<file path="src/rtl/stage_ir_nway_pkg.sv">
// Shared types for the N-wide retire stage: bus/size/error encodings,
// per-lane ROB->retire and retire->{free list, map table, pipeline} packets,
// and the committed-store buffer entry.
package stage_ir_nway_pkg;

  localparam int XLEN   = 32;
  localparam int PHYS_W = 6;
  localparam logic [4:0] ZERO_REG = 5'd0;

  typedef enum logic [1:0] {
    BYTE   = 2'h0,
    HALF   = 2'h1,
    WORD   = 2'h2,
    DOUBLE = 2'h3
  } MEM_SIZE;

  typedef enum logic [1:0] {
    BUS_NONE  = 2'h0,
    BUS_LOAD  = 2'h1,
    BUS_STORE = 2'h2
  } BUS_COMMAND;

  typedef enum logic [3:0] {
    NO_ERROR      = 4'h0,
    ILLEGAL_INST  = 4'h2,
    HALTED_ON_WFI = 4'hb
  } EXCEPTION_CODE;

  typedef struct packed {
    logic              retire_en;
    logic              wr_mem;
    logic              halt;
    logic              take_branch;
    logic [4:0]        dest_reg_idx;
    logic [PHYS_W-1:0] retire_t;
    logic [PHYS_W-1:0] retire_t_old;
    logic [XLEN-1:0]   result;
    logic [XLEN-1:0]   rs2_value;
    MEM_SIZE           mem_size;
    logic [XLEN-1:0]   NPC;
  } ROB_IR_PACKET;

  typedef struct packed {
    logic              retire_en;
    logic [PHYS_W-1:0] retire_t;
    logic [PHYS_W-1:0] retire_t_old;
  } IR_FL_PACKET;

  typedef struct packed {
    logic              retire_en;
    logic [4:0]        dest_reg_idx;
    logic [PHYS_W-1:0] retire_t;
    logic [PHYS_W-1:0] retire_t_old;
  } IR_MT_PACKET;

  typedef struct packed {
    logic [3:0]      completed_insts;
    EXCEPTION_CODE   error_status;
    logic            wr_en;
    logic [4:0]      dest_reg_idx;
    logic [XLEN-1:0] wr_data;
    logic [XLEN-1:0] NPC;
  } IR_PIPELINE_PACKET;

  typedef struct packed {
    MEM_SIZE         size;
    logic [XLEN-1:0] addr;
    logic [XLEN-1:0] data;
  } SB_ENTRY;

endpackage

</file>
<file path="src/rtl/store_buffer.sv">
// Circular FIFO of committed stores.
//   clock, reset : system clock, synchronous active-high reset (empties FIFO)
//   push_valid   : per-lane push strobes; set lanes are written in lane order
//   push_data    : per-lane entries
//   pop          : retire the head entry (ignored when empty)
//   head         : oldest entry
//   count        : occupancy
// The caller guarantees pushes never exceed the free space.
module store_buffer
  import stage_ir_nway_pkg::*;
#(
  parameter int DEPTH  = 4,
  parameter int PUSH_W = 2
) (
  input  logic                       clock,
  input  logic                       reset,
  input  logic [PUSH_W-1:0]          push_valid,
  input  SB_ENTRY                    push_data [PUSH_W],
  input  logic                       pop,
  output SB_ENTRY                    head,
  output logic [$clog2(DEPTH+1)-1:0] count
);

  localparam int PW = $clog2(DEPTH);
  localparam int CW = $clog2(DEPTH+1);
  localparam int NW = $clog2(PUSH_W+1);

  SB_ENTRY       mem [DEPTH];
  logic [PW-1:0] head_ptr;
  logic [PW-1:0] tail_ptr;
  logic [PW-1:0] slot [PUSH_W];
  logic [NW-1:0] push_n;
  logic          do_pop;

  // Sparse push strobes are compacted: each set lane takes the next free slot.
  always_comb begin
    push_n = '0;
    for (int unsigned i = 0; i < PUSH_W; i++) begin
      slot[i] = tail_ptr + PW'(push_n);
      if (push_valid[i]) push_n = push_n + NW'(1);
    end
  end

  assign do_pop = pop && (count != '0);
  assign head   = mem[head_ptr];

  always_ff @(posedge clock) begin
    for (int unsigned i = 0; i < PUSH_W; i++) begin
      if (push_valid[i]) mem[slot[i]] <= push_data[i];
    end
  end

  always_ff @(posedge clock) begin
    if (reset) begin
      head_ptr <= '0;
      tail_ptr <= '0;
      count    <= '0;
    end else begin
      tail_ptr <= tail_ptr + PW'(push_n);
      if (do_pop) head_ptr <= head_ptr + PW'(1);
      count <= count + CW'(push_n) - CW'(do_pop);
    end
  end

endmodule

</file>
<file path="src/rtl/stage_ir_nway.sv">
// N-wide in-order retire stage with a committed-store buffer.
//   clock, reset        : system clock, synchronous active-high reset
//   rob_ir_packet       : ROB head lanes, lane 0 oldest
//   store_grant         : Dmem accepted the presented store
//   retire_count        : accepted prefix length (ROB pops this many)
//   fl/mt/pipe_packet   : per-lane free-list, map-table and debug outputs
//   interrupt           : a taken branch retired this cycle
//   branch_target       : that branch's result
//   halted              : sticky, set the cycle after a halt retires
//   sb_count            : store-buffer occupancy
//   store2Dmem_*        : store-buffer head presented to Dmem
module stage_ir_nway
  import stage_ir_nway_pkg::*;
#(
  parameter int RETIRE_WIDTH = 2,
  parameter int SB_DEPTH     = 4
) (
  input  logic                              clock,
  input  logic                              reset,
  input  ROB_IR_PACKET                      rob_ir_packet [RETIRE_WIDTH],
  input  logic                              store_grant,
  output logic [$clog2(RETIRE_WIDTH+1)-1:0] retire_count,
  output IR_FL_PACKET                       fl_packet [RETIRE_WIDTH],
  output IR_MT_PACKET                       mt_packet [RETIRE_WIDTH],
  output IR_PIPELINE_PACKET                 pipe_packet [RETIRE_WIDTH],
  output logic                              interrupt,
  output logic [XLEN-1:0]                   branch_target,
  output logic                              halted,
  output logic [$clog2(SB_DEPTH+1)-1:0]     sb_count,
  output BUS_COMMAND                        store2Dmem_command,
  output MEM_SIZE                           store2Dmem_size,
  output logic [XLEN-1:0]                   store2Dmem_addr,
  output logic [XLEN-1:0]                   store2Dmem_data
);

  localparam int RCW  = $clog2(RETIRE_WIDTH+1);
  localparam int SBCW = $clog2(SB_DEPTH+1);

  logic [RETIRE_WIDTH-1:0] accepted;
  logic [RETIRE_WIDTH-1:0] push_valid;
  SB_ENTRY                 push_data [RETIRE_WIDTH];
  SB_ENTRY                 sb_head;
  logic                    blocked;
  logic                    lane_ok;
  logic                    halt_accept;
  logic [SBCW-1:0]         stores;
  logic [SBCW:0]           occ;

  // Prefix acceptance. occ counts buffer entries plus stores already accepted
  // this cycle; a same-cycle pop is deliberately not credited as free space.
  always_comb begin
    accepted      = '0;
    retire_count  = '0;
    stores        = '0;
    occ           = '0;
    lane_ok       = 1'b0;
    blocked       = reset || halted;
    interrupt     = 1'b0;
    branch_target = '0;
    halt_accept   = 1'b0;
    for (int unsigned i = 0; i < RETIRE_WIDTH; i++) begin
      occ     = (SBCW+1)'(sb_count) + (SBCW+1)'(stores);
      lane_ok = !blocked && rob_ir_packet[i].retire_en;
      if (rob_ir_packet[i].wr_mem && (occ >= (SBCW+1)'(SB_DEPTH))) lane_ok = 1'b0;
      if (rob_ir_packet[i].halt && (occ != '0)) lane_ok = 1'b0;
      accepted[i] = lane_ok;
      if (!lane_ok) begin
        blocked = 1'b1;
      end else begin
        retire_count = retire_count + RCW'(1);
        if (rob_ir_packet[i].wr_mem) stores = stores + SBCW'(1);
        if (rob_ir_packet[i].take_branch) begin
          interrupt     = 1'b1;
          branch_target = rob_ir_packet[i].result;
          blocked       = 1'b1;
        end
        if (rob_ir_packet[i].halt) begin
          halt_accept = 1'b1;
          blocked     = 1'b1;
        end
      end
    end
  end

  always_comb begin
    for (int unsigned i = 0; i < RETIRE_WIDTH; i++) begin
      fl_packet[i].retire_en    = accepted[i];
      fl_packet[i].retire_t     = rob_ir_packet[i].retire_t;
      fl_packet[i].retire_t_old = rob_ir_packet[i].retire_t_old;

      mt_packet[i].retire_en    = accepted[i];
      mt_packet[i].dest_reg_idx = rob_ir_packet[i].dest_reg_idx;
      mt_packet[i].retire_t     = rob_ir_packet[i].retire_t;
      mt_packet[i].retire_t_old = rob_ir_packet[i].retire_t_old;

      pipe_packet[i].completed_insts = accepted[i] ? 4'd1 : 4'd0;
      pipe_packet[i].error_status    = (accepted[i] && rob_ir_packet[i].halt) ? HALTED_ON_WFI : NO_ERROR;
      pipe_packet[i].wr_en           = accepted[i] && (rob_ir_packet[i].dest_reg_idx != ZERO_REG);
      pipe_packet[i].dest_reg_idx    = rob_ir_packet[i].dest_reg_idx;
      pipe_packet[i].wr_data         = rob_ir_packet[i].result;
      pipe_packet[i].NPC             = rob_ir_packet[i].take_branch ? rob_ir_packet[i].result
                                                                    : rob_ir_packet[i].NPC;

      push_valid[i]     = accepted[i] && rob_ir_packet[i].wr_mem;
      push_data[i].size = rob_ir_packet[i].mem_size;
      push_data[i].addr = rob_ir_packet[i].result;
      push_data[i].data = rob_ir_packet[i].rs2_value;
    end
  end

  always_ff @(posedge clock) begin
    if (reset) halted <= 1'b0;
    else if (halt_accept) halted <= 1'b1;
  end

  store_buffer #(
    .DEPTH  (SB_DEPTH),
    .PUSH_W (RETIRE_WIDTH)
  ) u_store_buffer (
    .clock      (clock),
    .reset      (reset),
    .push_valid (push_valid),
    .push_data  (push_data),
    .pop        (store_grant),
    .head       (sb_head),
    .count      (sb_count)
  );

  assign store2Dmem_command = (sb_count != '0) ? BUS_STORE : BUS_NONE;
  assign store2Dmem_size    = sb_head.size;
  assign store2Dmem_addr    = sb_head.addr;
  assign store2Dmem_data    = sb_head.data;

endmodule

</file>
<file path="config.mk">
export PLATFORM = asap7
export DESIGN_NAME = stage_ir_nway
export DESIGN_NICKNAME = d
export VERILOG_FILES = /design/src/rtl/stage_ir_nway_pkg.sv /design/src/rtl/store_buffer.sv /design/src/rtl/stage_ir_nway.sv
export SDC_FILE = /design/constraint.sdc
export NUM_CORES = 1
export LEC_CHECK = 0
export BUFFER_PORTS_ARGS = -buffer_cell BUFx2_ASAP7_75t_R
export CAP_MARGIN = 5
export CELL_PAD_IN_SITES_DETAIL_PLACEMENT = 0
export CELL_PAD_IN_SITES_GLOBAL_PLACEMENT = 1
export CORE_MARGIN = 1
export CORE_UTILIZATION = 40
export CORNER = BC
export CTS_CLUSTER_DIAMETER = 10
export DETAILED_ROUTE_END_ITERATION = 6
export GPL_ROUTABILITY_DRIVEN = 0
export GPL_TIMING_DRIVEN = 0
export PLACE_DENSITY = 0.92
export RECOVER_POWER = 100
export SLEW_MARGIN = 20
export SYNTH_ARGS = -nofsm -noshare
export SYNTH_HDL_FRONTEND = slang
export SYNTH_SLANG_ARGS = --single-unit
export TNS_END_PERCENT = 1
</file>
<file path="constraint.sdc">
# times in ps, capacitances in fF
create_clock -name clock -period 460 [get_ports clock]
set_clock_uncertainty 15 [all_clocks]
set_input_delay 92 -clock clock [delete_from_list [all_inputs] [get_ports clock]]
set_output_delay 92 -clock clock [all_outputs]
set_load 0.5 [all_outputs]
</file>
==> metrics.txt <==
# TYPE chip_impl_metric gauge
chip_impl_info{name="status",value="finished, final reports clean"} 1
chip_impl_metric{name="nNetsFinal",unit=""} 3319
chip_impl_metric{name="timing.critical_path.slowest_cell_delay",unit="ps"} 39
chip_impl_metric{name="start_util",unit="%"} 40.6
chip_impl_info{name="cell_with_the_most_instances_after_synthesis",value="AO21x1_ASAP7_75t_R"} 1
chip_impl_metric{name="period_minus_slack",unit="ps"} 448
chip_impl_metric{name="n_antenna_cell",unit=""} 0
chip_impl_metric{name="critical_path_required",unit="ps"} 353
chip_impl_metric{name="detail_route.wirelength",unit="um"} 9920
chip_impl_info{name="slowest_stage",value="DFFHQNx1_ASAP7_75t_R"} 1
chip_impl_info{name="worst_setup_path_end_kind",value="primary output"} 1
chip_impl_metric{name="drive_gt1_share",unit="%"} 49.4
chip_impl_metric{name="cts_buffer_depth",unit=""} 3
chip_impl_info{name="path_common_cell",value="BUFx2_ASAP7_75t_R"} 1
chip_impl_metric{name="ys_async_rst_share",unit="%"} 0
chip_impl_metric{name="leakagePower",unit="uW"} 0.226
chip_impl_info{name="cts.root.buffer_cell",value="BUFx8_ASAP7_75t_R"} 1
chip_impl_metric{name="vias",unit=""} 26500
chip_impl_info{name="cp-start-kind",value="flip-flop"} 1
chip_impl_metric{name="yosys_warnings",unit=""} 1
chip_impl_metric{name="power.share.combinational",unit="%"} 46.9
chip_impl_metric{name="fin_tns_setup",unit="ps"} 0
chip_impl_metric{name="drc",unit=""} 0
chip_impl_info{name="crit_chain",value="BUFx6f > AND3x4 > INVx2 > NAND2x1 > BUFx3 > AND3x1 > BUFx2 > AND2x2 > BUFx2 > AO32x1 > BUFx2"} 1
chip_impl_metric{name="maxClockFrequency",unit="MHz"} 2230
chip_impl_info{name="crit_type",value="flip-flop to primary output"} 1
chip_impl_metric{name="cp_data_arrival_time",unit="ps"} 341
chip_impl_metric{name="buffer_ports.inserted",unit=""} 531
chip_impl_metric{name="crit_fanout",unit=""} 10
chip_impl_metric{name="ys_seq_elements",unit=""} 274
chip_impl_metric{name="pwr-share-clk",unit="%"} 17.8
chip_impl_metric{name="hold_viol",unit=""} 0
chip_impl_metric{name="synth_area_per_cell",unit="um2"} 0.109
chip_impl_metric{name="switching_share",unit="%"} 31.6
chip_impl_metric{name="ir_drop",unit="mV"} 4.64
chip_impl_metric{name="syn-cell-area",unit="um2"} 276
chip_impl_metric{name="final_number_of_max_transition_violations",unit=""} 0
chip_impl_metric{name="route.layer.m2.wl",unit="um"} 3410
chip_impl_metric{name="drt.antenna.violating_nets",unit=""} 0
chip_impl_metric{name="netlist-cell-type-count",unit=""} 32
chip_impl_metric{name="netlist_instances",unit=""} 2517
chip_impl_metric{name="drt-wirelength-per-cell",unit="um"} 2.98
chip_impl_metric{name="timing.critical_path.buf_inv",unit=""} 6
chip_impl_metric{name="vias_per_cell",unit=""} 7.97
chip_impl_metric{name="drt_pre_antenna_iters",unit=""} 5
chip_impl_metric{name="global_route.usage.total",unit="%"} 14.3
chip_impl_info{name="synth.largest_area_cell",value="DFFHQNx1_ASAP7_75t_R"} 1
chip_impl_metric{name="route.m4.wl",unit="um"} 1410
chip_impl_info{name="primary_flip_flop_cell_chosen_by_synthesis_mapping",value="DFFHQNx1_ASAP7_75t_R"} 1
chip_impl_metric{name="worstMarginPinSlew",unit="ps"} 91.0
chip_impl_metric{name="finalSetupViolCount",unit=""} 0
chip_impl_metric{name="core_area",unit="um2"} 679
chip_impl_metric{name="grt_first_pass_wirelength",unit="um"} 14100
chip_impl_metric{name="ios",unit=""} 566
chip_impl_info{name="min-delay-path-class",value="input port to flip-flop"} 1
chip_impl_metric{name="cts.sinks",unit=""} 274
chip_impl_metric{name="cap_violations",unit=""} 0
chip_impl_metric{name="design.die.area",unit="um2"} 798
chip_impl_metric{name="fp.dieW",unit="um"} 28.2
chip_impl_metric{name="sequential_element_share_of_the_synthesized_area",unit="%"} 29.0
chip_impl_metric{name="cts-buffers-inserted",unit=""} 18
chip_impl_metric{name="global_route.overflow_total",unit=""} 0
chip_impl_metric{name="cellPowerDensity",unit="nW/um2"} 13400
chip_impl_metric{name="power.switching",unit="uW"} 1390
chip_impl_metric{name="first_global_vias",unit=""} 23600
chip_impl_metric{name="cts_setup_buffers",unit=""} 0
chip_impl_info{name="crit_family",value="buffers and inverters"} 1
chip_impl_metric{name="dp_hpwl",unit="um"} 7380
chip_impl_metric{name="worst_setup_timing_slack_at_the_placement_stage",unit="ps"} -27.3
chip_impl_metric{name="die_height",unit="um"} 28.2
chip_impl_info{name="tritoncts",value="built"} 1
chip_impl_metric{name="grt_start_max_net_pins",unit=""} 24
chip_impl_metric{name="intPower",unit="uW"} 3010
chip_impl_metric{name="final_worst_setup_slack",unit="ps"} 12.2
chip_impl_metric{name="placement_rows",unit=""} 96
chip_impl_metric{name="ctsHtreeMaxLevel",unit=""} 1
chip_impl_metric{name="clk_transition_reported_paths",unit="ps"} 14
chip_impl_metric{name="max_slew_margin",unit="%"} 71.6
chip_impl_metric{name="synth.top_cell.area_share",unit="%"} 29.0
chip_impl_metric{name="timing.final.crit_share",unit="%"} 97.3
chip_impl_metric{name="dpl-instance-area",unit="um2"} 322
chip_impl_metric{name="cts.hold.buffers_added",unit=""} 0
chip_impl_metric{name="final_design_area_no_fill",unit="um2"} 329
chip_impl_metric{name="fill_cell_total_of_the_finished_layout",unit=""} 3942
chip_impl_metric{name="finish.utilization",unit="%"} 48.4
chip_impl_metric{name="flow.area_growth_from_synthesis",unit="%"} 19.3
chip_impl_info{name="rsz0062_at_grt",value="false"} 1
chip_impl_metric{name="drtIter0Drc",unit=""} 628
chip_impl_metric{name="worstSkewPairLatency",unit="ps"} 68
chip_impl_info{name="netlist_top_cells_area",value="DFFHQNx1_ASAP7_75t_R, AO21x1_ASAP7_75t_R, BUFx2_ASAP7_75t_R"} 1
chip_impl_info{name="synth_common_cells",value="AO21x1_ASAP7_75t_R, BUFx2_ASAP7_75t_R, DFFHQNx1_ASAP7_75t_R"} 1
chip_impl_metric{name="p_seq_share",unit="%"} 35.3
chip_impl_metric{name="route.m3.wl",unit="um"} 4640
[worst register-to-register path, stage by stage, from the launching register on]
cell and delay [ps]:
DFFHQNx1_ASAP7_75t_R 50, AND3x4_ASAP7_75t_R 33, INVx2_ASAP7_75t_R 10, NAND2x1_ASAP7_75t_R 9, BUFx3_ASAP7_75t_R 22, BUFx2_ASAP7_75t_R 33
NAND2x1_ASAP7_75t_R 25, FAx1_ASAP7_75t_R 17, BUFx2_ASAP7_75t_R 27, NAND2x1_ASAP7_75t_R 49, BUFx2_ASAP7_75t_R 43, BUFx2_ASAP7_75t_R 41
NAND2x1_ASAP7_75t_R 16, OA211x2_ASAP7_75t_R 27
[routing by layer]
metal | vias up | global-route usage, % | share of wire [%]
M7 | - | 0 | 0
M6 | 0 | 0 | 0.040
M5 | 10 | 3.42 | 4.5
M4 | 399 | 5.17 | 14
M3 | 2443 | 29.0 | 47
M2 | 13900 | 32.0 | 34
M1 | 9722 | - | -
[cell families (layout without fill, tap and decap cells)]
group | after synthesis | in the layout | share of synthesized area, %
xor gates and xnor gates | 4 | 4 | 0.233
AOI/OAI and AO/OA | 908 | 908 | 32.1
and+or+nand+nor | 709 | 709 | 23.8
other | 1 | 9 | 0.0159
buffers and inverters | 619 | 1182 | 14.7
adders and majority gates | 2 | 2 | 0.148
DFF | 274 | 274 | 29.0
[flip-flops by register name, summed over array words and instances (netlist names), named ones only]
| name | flops |
|---|---|
| u_store_buffer.tail_ptr | 2 |
| halted | 1 |
| u_store_buffer.count | 3 |
| u_store_buffer.mem | 264 |
| u_store_buffer.head_ptr | 2 |
[power by group through the flow]
| stage | Sequential [uW] | Combinational, uW | Clock (uW) |
|---|---|---|---|
| 2_1_floorplan | 1570 | 1500 | 0 |
| 3_3_place_gp | 1580 | 2050 | 0 |
| 3_5_place_dp | 1590 | 2050 | 0 |
| 4_1_cts | 1550 | 2060 | 780 |
| 5_1_grt | 1570 | 2150 | 800 |
| 6_report | 1550 | 2060 | 782 |
[final timing paths]
check	startpoint	end	slack [ps]	cells after the start
setup reg to reg	u_store_buffer.count[1]$_SDFF_PP0_	u_store_buffer.mem[1][30]$_DFFE_PP_	38	13
setup / recovery	u_store_buffer.count[2]$_SDFF_PP0_	branch_target[23]	12	11
hold / removal	reset	u_store_buffer.tail_ptr[1]$_SDFF_PP0_	21	2
hold reg to reg	u_store_buffer.head_ptr[0]$_SDFFE_PP0P_	u_store_buffer.head_ptr[0]$_SDFFE_PP0P_	33	2
[stage by stage]
step                      hold slack, ps  std cells  power (uW)
after floorplan                     30.4       2525        3080
after global placement              31.5       3297        3630
after detailed placement            32.2       3297        3640
after CTS                           18.3       3329        4400
after global routing                19.6       3329        4510
final                               20.8       3329        4400
[cell type report]
type                    instances  area, um2  area share (%)
well taps                     241       7.03            2.14
flip-flops and latches        274       79.9            24.3
clock inverters                 7       1.06           0.324
plain buffers                 404       30.5            9.28
multi-input cells            1623        155            47.2
clock buffers                  25       6.50            1.98
inverters                     215       9.43            2.87
repair buffers                531       38.7            11.8
tie cells                       9      0.394           0.120
[cell usage in the layout (no fill, tap or decap), drive strengths merged, types with 32 or more instances in the layout]
| cell type | synthesis | final |
|---|---|---|
| NOR2 | 69 | 69 |
| OA211 | 201 | 201 |
| OR3 | 137 | 137 |
| AND5 | 71 | 71 |
| OA21 | 138 | 138 |
| OR2 | 134 | 134 |
| AO32 | 32 | 32 |
| NAND2 | 146 | 146 |
| AND4 | 68 | 68 |
| AND2 | 73 | 73 |
| INV | 215 | 221 |
| BUF | 404 | 960 |
| AO21 | 531 | 531 |
| DFFHQN | 274 | 274 |
[what timing repair did]
| item | in CTS | in global routing |
|---|---|---|
| hold endpoints to repair | 0 | 0 |
| setup endpoints to repair | 3 | 10 |
| gates resized for setup | 1 | 2 |
Note: power is estimated with default switching activity, not from simulation.
